==> config.mk <==
export PLATFORM = ihp-sg13g2
export DESIGN_NAME = regfile_seq
export DESIGN_NICKNAME = d
export VERILOG_FILES = /design/src/rtl/regfile_seq.sv
export SDC_FILE = /design/constraint.sdc
export NUM_CORES = 1
export LEC_CHECK = 0
export BUFFER_PORTS_ARGS = -buffer_cell sg13g2_buf_4
export CORE_ASPECT_RATIO = 0.75
export CORE_MARGIN = 20
export CORE_UTILIZATION = 30
export CTS_CLUSTER_DIAMETER = 100
export DETAILED_ROUTE_END_ITERATION = 7
export PLACE_DENSITY = 0.57
export SYNTH_ARGS = -nofsm -noshare
export SYNTH_HDL_FRONTEND = slang
export SYNTH_SLANG_ARGS = --single-unit
==> constraint.sdc <==
create_clock -name clk -period 2.55 [get_ports clk]
set_clock_uncertainty 0.05 [all_clocks]
set_input_delay 0.765 -clock clk [delete_from_list [all_inputs] [get_ports clk]]
set_output_delay 0.765 -clock clk [all_outputs]
set_load 0.05 [all_outputs]
==> src/rtl/regfile_seq.sv <==
// Command sequencer for an external register file: LDI, MOV, SWAP and CLR.
// SWAP is built only when REGFILE_SEQ_SWAP_EN is defined; otherwise op 10 just pulses err.
module regfile_seq #(
  parameter int DW = 16,
  parameter int AW = 3
) (
  input  logic          clk,
  input  logic          rst_n,
  input  logic          cmd_valid,
  output logic          cmd_ready,
  input  logic [1:0]    cmd_op,
  input  logic [AW-1:0] cmd_rd,
  input  logic [AW-1:0] cmd_rs,
  input  logic [DW-1:0] cmd_imm,
  output logic [AW-1:0] rf_readnum,
  output logic [AW-1:0] rf_writenum,
  output logic          rf_write,
  output logic [DW-1:0] rf_data_in,
  input  logic [DW-1:0] rf_data_out,
  output logic          done,
  output logic          err
);

  typedef enum logic [2:0] {IDLE, RD1, RD2, WR1, WR2, CLR} state_t;

  localparam logic [1:0]    OP_LDI   = 2'b00;
  localparam logic [1:0]    OP_MOV   = 2'b01;
  localparam logic [1:0]    OP_SWAP  = 2'b10;
  localparam logic [1:0]    OP_CLR   = 2'b11;
  localparam logic [AW-1:0] CNT_LAST = '1;

  state_t        state_reg, state_next;
  logic [1:0]    op_reg;
  logic [AW-1:0] rd_reg, rs_reg, cnt_reg;
  logic [DW-1:0] imm_reg, tmp_a_reg, tmp_b_reg;
  logic          err_reg, err_next;
  logic          accept;

  assign cmd_ready = (state_reg == IDLE);
  assign accept    = cmd_valid && cmd_ready;
  assign err       = err_reg;

  always_comb begin
    state_next = state_reg;
    err_next   = 1'b0;
    case (state_reg)
      IDLE: begin
        if (accept) begin
          case (cmd_op)
            OP_LDI:  state_next = WR1;
            OP_MOV:  state_next = RD1;
            OP_SWAP: begin
`ifdef REGFILE_SEQ_SWAP_EN
              state_next = RD1;
`else
              err_next = 1'b1;
`endif
            end
            OP_CLR:  state_next = CLR;
          endcase
        end
      end
`ifdef REGFILE_SEQ_SWAP_EN
      RD1: state_next = (op_reg == OP_SWAP) ? RD2 : WR1;
      WR1: state_next = (op_reg == OP_SWAP) ? WR2 : IDLE;
`else
      RD1: state_next = WR1;
      WR1: state_next = IDLE;
`endif
      RD2: state_next = WR1;
      WR2: state_next = IDLE;
      CLR: if (cnt_reg == CNT_LAST) state_next = IDLE;
      default: state_next = IDLE;
    endcase
  end

  always_ff @(posedge clk or negedge rst_n) begin
    if (!rst_n) begin
      state_reg <= IDLE;
      op_reg    <= '0;
      rd_reg    <= '0;
      rs_reg    <= '0;
      imm_reg   <= '0;
      tmp_a_reg <= '0;
      tmp_b_reg <= '0;
      cnt_reg   <= '0;
      err_reg   <= 1'b0;
    end else begin
      state_reg <= state_next;
      err_reg   <= err_next;
      if (accept) begin
        op_reg  <= cmd_op;
        rd_reg  <= cmd_rd;
        rs_reg  <= cmd_rs;
        imm_reg <= cmd_imm;
      end
      if (state_reg == RD1) tmp_a_reg <= rf_data_out;
      if (state_reg == RD2) tmp_b_reg <= rf_data_out;
      // Natural wrap of cnt leaves it at 0 for the next CLR.
      if (state_reg == CLR) cnt_reg <= cnt_reg + 1'b1;
    end
  end

  always_comb begin
    rf_readnum  = '0;
    rf_writenum = '0;
    rf_write    = 1'b0;
    rf_data_in  = '0;
    done        = 1'b0;
    case (state_reg)
      RD1: rf_readnum = rs_reg;
      RD2: rf_readnum = rd_reg;
      WR1: begin
        rf_write    = 1'b1;
        rf_writenum = rd_reg;
        rf_data_in  = (op_reg == OP_LDI) ? imm_reg : tmp_a_reg;
        done        = (op_reg != OP_SWAP);
      end
      WR2: begin
        rf_write    = 1'b1;
        rf_writenum = rs_reg;
        rf_data_in  = tmp_b_reg;
        done        = 1'b1;
      end
      CLR: begin
        rf_write    = 1'b1;
        rf_writenum = cnt_reg;
        done        = (cnt_reg == CNT_LAST);
      end
      default: ;
    endcase
  end

endmodule

; ---- Yosys cells after proc, flatten, opt, wreduce, memory -nomap -nowiden
; Index checks and enable logic that the tools add are counted.
[op_classes]
n_eq_ne = 13
n_reduce_logical = 7
addsub = 1
n_mux = 13
[op_table]
columns = op, n
row1 = $pmux 16 s2, 1
row2 = $pmux 3 s3, 3
row3 = $mux 16, 1
row4 = $eq 3x3->1 const B, 3
row5 = $eq 3x2->1 const B, 2
row6 = $mux 3, 2
row7 = $pmux 3 s2, 1
row8 = $eq 2x2->1 const B, 2
row9 = $logic_not 2->1, 2
row10 = $mux 1, 4
row11 = $ne 2x2->1 const B, 2
row12 = $ne 4x1->1 const B, 1
row13 = $add 3x1->3 const B, 1
row14 = $eq 3x1->1 const B, 1
row15 = $logic_not 3->1, 1
row16 = $pmux 1 s3, 1
row17 = $reduce_and 3->1, 1
row18 = $reduce_or 3->1, 1
row19 = $eq 2x1->1 const B, 1
row20 = $ne 2x1->1 const B, 1
row21 = $reduce_or 2->1, 1
row22 = $logic_and 1x1->1, 1
[totals]
out_inout_bits = 26
regBits = 63
in_bits = 43
word_cells = 43

; ---- Longest topological paths before layout
; Gate-level depths: netlist of run 1.
[logic_depth]
depth_word = 4
depth_mapped = 6
mapped_depth_nobuf = 3

; ---- Least setup slack after synthesis of run 1
; No wires, ideal clock.
[synth_timing]
path_type = register to output
start = reg op_reg[1]
end = out rf_data_in[10]
stages_incl_launch_ff = 5
t_arrival_ns = 1.097
t_required_ns = 1.735
setup_slack_ns = 0.638
path_buffers = 1
cell_sequence = dfrbpq_1 -> nor2_2 -> buf_2 -> mux2_1 -> o21ai_1
[synth_between]
elab_chain_len = 3
[synth_lines]
columns = item, line
row1 = start: declaration, 33  ; logic [1:0] op_reg;
row2 = start signal: assignment, 92  ; op_reg <= cmd_op;
row3 = $logic_not 2->1, 116  ; rf_data_in = (op_reg == OP_LDI) ? imm_reg : tmp_a_reg;
row4 = $mux 16, 116
row5 = $pmux 16 s2, 110  ; case (state_reg)
row6 = end: declaration, 18  ; output logic [DW-1:0] rf_data_in,
; Every way passes these cells.

; ---- Worst setup path in the final report of run 1
[layout_timing]
start = reg state_reg[0]
end = out rf_readnum[1]
[layout_between]
elab_chain_len = 2
word_cells_on_any_way = 3
cone_classes = eq/ne (2) / mux (1)
[layout_lines]
columns = item, line
row1 = start: declaration, 32  ; state_t state_reg, state_next;
row2 = start signal: assignment, 89  ; state_reg <= state_next;
row3 = $eq 3x2->1 or $eq 3x1->1 (tied branches), 110
row4 = $pmux 3 s2 (*), 110
row5 = end: declaration, 15  ; output logic [AW-1:0] rf_readnum,
; Mark *: on every way between the ends. The rest lies on a longest branch, timed or not.

==> results.toml, run 1 <==
[routing]
detailroute.wirelength.metal3_um = 5880
remaining_antenna_violation_count = 0
drt-pass1-iter-count = 4
dr.first_iter.drc_count = 113
totalWireLength_um = 11200
route.detailed.vias_per_inst = 5.91
detail_route.drc_violations = 0
dr_wl_metal4_um = 112
wl_per_cell_um = 30.8
dr_total_vias = 2157
wl_metal2_um = 5250

[sta]
post-route-period-util = 0.879
max-slew-margin-rel = 0.853
max_freq_mhz = 446
hold_viol_final = 0
tightestPinTransition_ps = 367
fanout_violations = 1
timing.final.setup_violations = 0
tns_ps = 0
final_max_slew_viol_count = 0
final.min_clock_period_ps = 2240
rsz0062_at_grt = "no"

[grt]
vias_in_the_first_global_route = 2472
track_usage = 0.0495
grt-ovfl-total = 0
grt_first_pass_wirelength_um = 17200
grt_max_degree = 17
antenna_found_initial = 0

[worst_hold_path]
worstHoldPathType = "flip-flop to flip-flop"
hold-path-cell-count = 1

[floorplanning]
floorplan.die_area_um2 = 31900
tapCellCount = 0
initial_cell_density_of_the_core = 0.317
die-height_um = 160
io_pins = 69
core_area_um2 = 18100
rows = 30
die_w_um = 200

[place]
dp.final_hpwl_um = 9020
port_buffers = 68
routabilityCongestion = 0.524

[run_status]
status = "finished with violations"
violated_checks = "max-fanout violations"

[cts]
cts_resized = 0
cts-hold-fix-buffers = 0
clkLatencyLatePin_ps = 290
clock_buffer_depth = 2
clkTransAtPathRegs_ps = 30
cts_inserted_buffers = 17
cts-htree-levels = 4
tritoncts = "done"
root_driver = "sg13g2_buf_8"
cts_post_setup_buffers_inserted = 0
cts.sinks = 63

[yosys]
synth-seq-cells = 63
synth_nets = 308
syn-cell-area_um2 = 5730
synth_comb_area_leader = "multiplexers"
synthDominantCellAreaShare = 0.538
synth_cells = 265
synth_seq_area_share = 0.538
ys_types = 29
post-synth-top-count-cell = "sg13g2_mux2_1"
synthesized_area_fraction_occupied_by_ao_oa_aoi_and_oai_cells = 0.0550
synth.avg_cell_area_um2 = 21.6
simple_gate_portion_of_the_synthesized_area = 0.0731
yosys_warnings = 1
post_synth_most_frequent_cells = "68 x sg13g2_mux2_1, 63 x sg13g2_dfrbpq_1, 35 x sg13g2_inv_1"
synth_flop_cell = "sg13g2_dfrbpq_1"
synth_largest_area_cell = "sg13g2_dfrbpq_1"
synth_xor_xnor_area_share = 0.00760
synth.area.top_cells = "sg13g2_dfrbpq_1 54%, sg13g2_mux2_1 22%, sg13g2_o21ai_1 3.6%"
synth_mux_area_frac = 0.229

[finish]
flow.area_growth_from_synthesis_pct = 28.2
insertedDiodeCount = 0
finalNetCount = 409
layout-drive-gt1-share = 0.263

[run]
drv_cap = 0

[worst_setup_path]
crit_path_max_fanout = 8
required_ps = 1740
setup.worst_path.class = "flip-flop to primary output"
ff2ff_setup_slack_ps = 900
ff2ff_path_depth = 6
timing.critical_path.to_type = "primary output"
cp.arrival_ps = 1430
launching_element_type_of_the_critical_path = "flip-flop"

[pwr]
vdd.ir_drop.worst_mv = 10.6
total_leakage_power_nw = 732
totalPowerFinal_w = 0.00518
power.density_cell_area_nw_per_um2 = 704
[power breakdown]
part / total [W] / switching (W) / internal, W
combinational: 0.00171 / 0.000866 / 0.000843
sequential: 0.00218 / 0.000180 / 0.00200
clock: 0.00129 / 0.000351 / 0.000938
total: 0.00518 / 0.00140 / 0.00378
[through the flow]
step            util  setup slack [ps]  instances  hold slack (ps)  cell area (um2)
2_1_floorplan      -               638        265              221             5730
4_1_cts        0.407               269        365              246             7350
3_5_place_dp   0.365               591        347              244             6590
3_3_place_gp   0.365               598        347              239             6590
6_report       0.407               308        365              247             7350
5_1_grt        0.407               207        365              270             7350
[worst max-delay path, cell delays in order, from the launching register on]
cell,delay (ps)
sg13g2_dfrbpq_1,190
sg13g2_buf_1,240
sg13g2_inv_8,50
sg13g2_nor3_1,320
sg13g2_a21o_1,210
sg13g2_buf_4,130
[placed cells by master (no fill, tap or decap), drive strengths merged]
cell	instances
a21oi	1
nor2b	2
xnor2	3
o21ai	23
a21o	4
nand3	22
nor3	3
and3	4
a22oi	3
dfrbpq	63
nand4	1
and2	1
mux2	72
a221oi	1
nand3b	1
nand2b	2
nand2	5
inv	37
buf	115
nor2	2
[layout make-up]
cell class	count	area, um2
fill	1087	10700
sequential	63	3090
multi-input combinational	150	2090
timing repair buffer	98	1210
clock buffer	17	749
inverter	36	209
clock inverter	1	5.44
[per-layer routing]
| metal | vias up | global-route usage | part of all wire |
|---|---|---|---|
| Metal1 | 1157 | - | - |
| Metal2 | 976 | 0.105 | 0.47 |
| Metal3 | 24 | 0.0933 | 0.52 |
| Metal4 | 0 | 0 | 0.010 |
| Metal5 | - | 0 | 0 |
[final timing paths]
check	start	to
max in group asynchronous	rst_n	tmp_b_reg[14]
min reg2reg	cnt_reg[2]	cnt_reg[2]
min	cnt_reg[2]	cnt_reg[2]
max reg2reg	state_reg[0]	tmp_a_reg[6]
min in group asynchronous	rst_n	tmp_a_reg[4]
max	state_reg[0]	rf_readnum[1]
[logic make-up (layout without fill, tap and decap cells)]
family	count (synthesis)	after routing
compound gates	32	32
xor+xnor	3	3
buf+inv	52	152
flops	63	63
mux	72	72
simple gates	43	43
Note: power is estimated with default switching activity, not from simulation.
==> inputs of run 2 (changes only) <==
- CORE_MARGIN: 20 -> default
==> run 2 against run 1 <==
The run still ends with max-fanout violations unresolved. Combinational power hardly changed. Total power is 0.15% higher. Global-route usage is 0.40 points higher. Clock-buffer cell count stayed put. Sequential share of layout area hardly changed.
==> results.toml, run 2 (synthesis gave the netlist of run 1 again) <==
[run_status]
status = "finished with violations"
violated_checks = "max-fanout violations"

[floorplanning]
die-height_um = 155
tapCellCount = 0
io_pins = 69
rows = 31
floorplan.die_area_um2 = 30100
die_w_um = 195
initial_cell_density_of_the_core = 0.307
core_area_um2 = 18700

[grt]
vias_in_the_first_global_route = 2497
grt_use_metal2 = 0.115
grt-ovfl-total = 0
grt_max_degree = 17
globalRoutemetal3Util = 0.0996
grt-busiest-layer = "Metal2"
antenna_found_initial = 0
use_metal4 = 0.000451
grt_first_pass_wirelength_um = 17400
track_usage = 0.0535

[cts]
root_driver = "sg13g2_buf_8"
clkTransAtPathRegs_ps = 30
cts_post_setup_buffers_inserted = 0
tritoncts = "done"
cts-hold-fix-buffers = 0
clkLatencyLatePin_ps = 290
cts-htree-levels = 4
cts_inserted_buffers = 17
cts.sinks = 63
clock_buffer_depth = 2
cts_resized = 0

[sta]
final_max_slew_viol_count = 0
max-slew-margin-rel = 0.805
tightestPinTransition_ps = 488
post-route-period-util = 0.924
max_freq_mhz = 424
timing.final.setup_violations = 0
hold_viol_final = 0
tns_ps = 0
hold_ws_ps = 247
fanout_violations = 1
final.min_clock_period_ps = 2360
rsz0062_at_grt = "no"

[routing]
route.detailed.vias_per_inst = 5.93
drt-pass1-iter-count = 4
detailroute.wirelength.metal3_um = 5780
detail_route.drc_violations = 0
dr_wl_metal4_um = 31
totalWireLength_um = 11200
remaining_antenna_violation_count = 0
dr.first_iter.drc_count = 124
wl_metal2_um = 5420
dr_total_vias = 2171
wl_per_cell_um = 30.7

[place]
routabilityCongestion = 0.502
port_buffers = 68
post_detailed_placement_cell_area_um2 = 6600
dp.final_hpwl_um = 8760

[worst_setup_path]
launching_element_type_of_the_critical_path = "flip-flop"
cp.arrival_ps = 1540
crit_path_max_fanout = 7
required_ps = 1740
setup.worst_path.class = "flip-flop to primary output"
ff2ff_setup_slack_ps = 970
timing.critical_path.to_type = "primary output"

[pwr]
vdd.ir_drop.worst_mv = 4.53
totalPowerFinal_w = 0.00518
total_leakage_power_nw = 769
power.density_cell_area_nw_per_um2 = 705

[run]
drv_cap = 0

[finish]
postLayoutCellArea_um2 = 7350
insertedDiodeCount = 0
layout-drive-gt1-share = 0.260
postLayoutCoreUtil = 0.394
flow.area_growth_from_synthesis_pct = 28.3
most-common-layout-cells = "68 x sg13g2_mux2_1, 68 x sg13g2_buf_4, 63 x sg13g2_dfrbpq_1, 36 x sg13g2_inv_1, 31 x sg13g2_buf_1"
finalNetCount = 410

[worst_hold_path]
worstHoldPathType = "flip-flop to flip-flop"
-- run 2: worst max-delay path, stage by stage (launching register included) --
cell             delay, ps
sg13g2_dfrbpq_1        210
sg13g2_buf_1           230
sg13g2_inv_8            50
sg13g2_nor3_1          410
sg13g2_a21o_1          230
sg13g2_buf_4           130
-- run 2: cell type report --
cell class	count	area (um2)
inverters	36	209
multi-input cells	150	2090
fillers	1130	11300
clock inverters	1	5.44
flip-flops and latches	63	3090
clock buffers	17	749
repair buffers	99	1210
-- run 2: metal layers --
metal,up-vias,part of all wire
Metal1,1155,-
Metal4,0,0.0028
Metal5,-,0
Metal2,1004,0.48
Metal3,12,0.51
-- run 2: stage by stage --
step / setup slack, ps / std cells
global route: 21.7 / 366
finish: 194 / 366
CTS: 140 / 366
floorplan: 638 / 265
global placement: 471 / 348
detailed placement: 455 / 348
-- run 2: path summary, 6_finish.rpt --
| path | startpoint | end | depth (start not counted) |
|---|---|---|---|
| max in group asynchronous | rst_n | tmp_b_reg[13] | 3 |
| worst min register to register | cnt_reg[2] | cnt_reg[2] | 1 |
| worst max register to register | state_reg[0] | tmp_a_reg[5] | 5 |
| min in group asynchronous | rst_n | imm_reg[5] | 1 |
| worst min-delay path | cnt_reg[2] | cnt_reg[2] | 1 |
| worst max-delay path | state_reg[0] | rf_readnum[0] | 5 |
-- run 2: where the power goes --
part	switching (W)	internal [W]
logic	0.000874	0.000844
clock network	0.000356	0.000938
registers	0.000173	0.00200
total	0.00140	0.00378
==> inputs of run 3 (changes only) <==
- CORE_UTILIZATION: 30 -> 45
- PLACE_DENSITY: 0.57 -> 0.76
==> run 3 against run 2 <==
Non-clock buffer count is the same. Largest power group unchanged. Largest cell class unchanged. The flow still finishes with violations (max-fanout violations). Core utilization grew 18 points. Fmax grew 3.2%. Sequential cell count is the same. Via count shrank 1.6%. First-iteration DRC count shrank 34%. Worst hold slack gained 14 ps. Critical path depth is the same.
==> results.toml, run 3 (synthesis gave the netlist of run 1 again) <==
[run_status]
status = "finished with violations"
violated_checks = "max-fanout violations"

[grt]
grt_first_pass_wirelength_um = 16500
vias_in_the_first_global_route = 2447
antenna_found_initial = 0
grt-ovfl-total = 0
track_usage = 0.0684
grt_max_degree = 17

[finish]
most-common-layout-cells = "69 x sg13g2_buf_4, 68 x sg13g2_mux2_1, 63 x sg13g2_dfrbpq_1, 36 x sg13g2_inv_1, 30 x sg13g2_buf_1"
layout-drive-gt1-share = 0.262
flow.area_growth_from_synthesis_pct = 22.1
finalNetCount = 410
layout.cells.most_common = "sg13g2_buf_4"
postLayoutCellArea_um2 = 7000
postLayoutCoreUtil = 0.569
insertedDiodeCount = 0

[sta]
timing.final.setup_violations = 0
tns_ps = 0
final_max_slew_viol_count = 0
post-route-period-util = 0.895
hold_viol_final = 0
max-slew-margin-rel = 0.886
final.min_clock_period_ps = 2280
tightestPinTransition_ps = 286
rsz0062_at_grt = "no"
max_freq_mhz = 438
layout_setup_ws_ps = 267
fanout_violations = 1

[place]
port_buffers = 68
routabilityCongestion = 0.540
post_detailed_placement_cell_area_um2 = 6600
dpl_worst_slack_ps = 609
dp.final_hpwl_um = 8210

[floorplanning]
core_area_um2 = 12300
io_pins = 69
initial_cell_density_of_the_core = 0.466
tapCellCount = 0
die-height_um = 133
rows = 25
floorplan.die_area_um2 = 21900
die_w_um = 165

[cts]
cts-hold-fix-buffers = 0
clkLatencyLatePin_ps = 330
cts_inserted_buffers = 17
cts_post_setup_buffers_inserted = 0
tritoncts = "done"
cts-htree-levels = 4
root_driver = "sg13g2_buf_4"
cts_resized = 0
clkTransAtPathRegs_ps = 30
cts.sinks = 63
clock_buffer_depth = 2

[worst_setup_path]
timing.critical_path.to_type = "primary output"
crit_path_max_fanout = 7
setup.worst_path.class = "flip-flop to primary output"
required_ps = 1740
launching_element_type_of_the_critical_path = "flip-flop"
worst_path_largest_cell_delay_ps = 250
cp.arrival_ps = 1470
crit_top_cell = "sg13g2_buf_1"
crit_slowest_cell = "sg13g2_nor3_1"
critical_path.cell_chain = "buf_1, nor3_1, buf_1, a21o_1, buf_4"

[routing]
remaining_antenna_violation_count = 0
dr.first_iter.drc_count = 82
detail_route.drc_violations = 0
dr_total_vias = 2136
wl_per_cell_um = 28.0
totalWireLength_um = 10300
route.detailed.vias_per_inst = 5.84
drt-pass1-iter-count = 6

[pwr]
totalPowerFinal_w = 0.00462
vdd.ir_drop.worst_mv = 6.53
total_leakage_power_nw = 388
power.density_cell_area_nw_per_um2 = 660

[worst_hold_path]
worstHoldPathType = "flip-flop to flip-flop"

[run]
drv_cap = 0
## run 3: cell types whose count changed in the layout (fill, tap and decap cells not counted)
cell / delta
sg13g2_buf_4: +1
sg13g2_buf_8: +15
sg13g2_buf_2: +1
sg13g2_buf_1: -1
sg13g2_buf_16: -16
## run 3: worst paths after layout
path                         startpoint             to  slack, ps  cells after the start
setup reg to reg           state_reg[2]  tmp_b_reg[15]       1030                      6
hold / removal               cnt_reg[2]     cnt_reg[2]        260                      1
setup / recovery           state_reg[2]  rf_readnum[1]        270                      5
min in group asynchronous         rst_n      rd_reg[1]        590                      1
max in group asynchronous         rst_n     imm_reg[3]       1330                      3
hold reg to reg              cnt_reg[2]     cnt_reg[2]        260                      1
## run 3: final cells by class
class | count | area (um2)
inverter | 36 | 209
clock buffer | 17 | 392
multi-input combinational | 150 | 2090
fill | 630 | 5290
clock inverter | 1 | 5.44
sequential | 63 | 3090
timing repair buffer | 99 | 1210
## run 3: where the power goes
part           internal [W]  switching [W]
Sequential          0.00200       0.000190
Combinational      0.000843       0.000851
Clock              0.000473       0.000268
## run 3: layer usage
layer,track usage,wire length [um]
Metal2,0.155,5030
Metal3,0.121,5100
Metal5,0,0
Metal4,0,125
## run 3: critical path, delay by kind of cell, from the launching register on
kind / cells / cell delay, ps
simple gates: 1 / 250
flops: 1 / 220
buf+inv: 3 / 500
compound gates: 1 / 160
## run 3: metrics by stage
step | hold WS [ps] | cells
finish | 261 | 366
global route | 279 | 366
CTS | 260 | 366
detailed placement | 249 | 348
global placement | 244 | 348
floorplan | 221 | 265
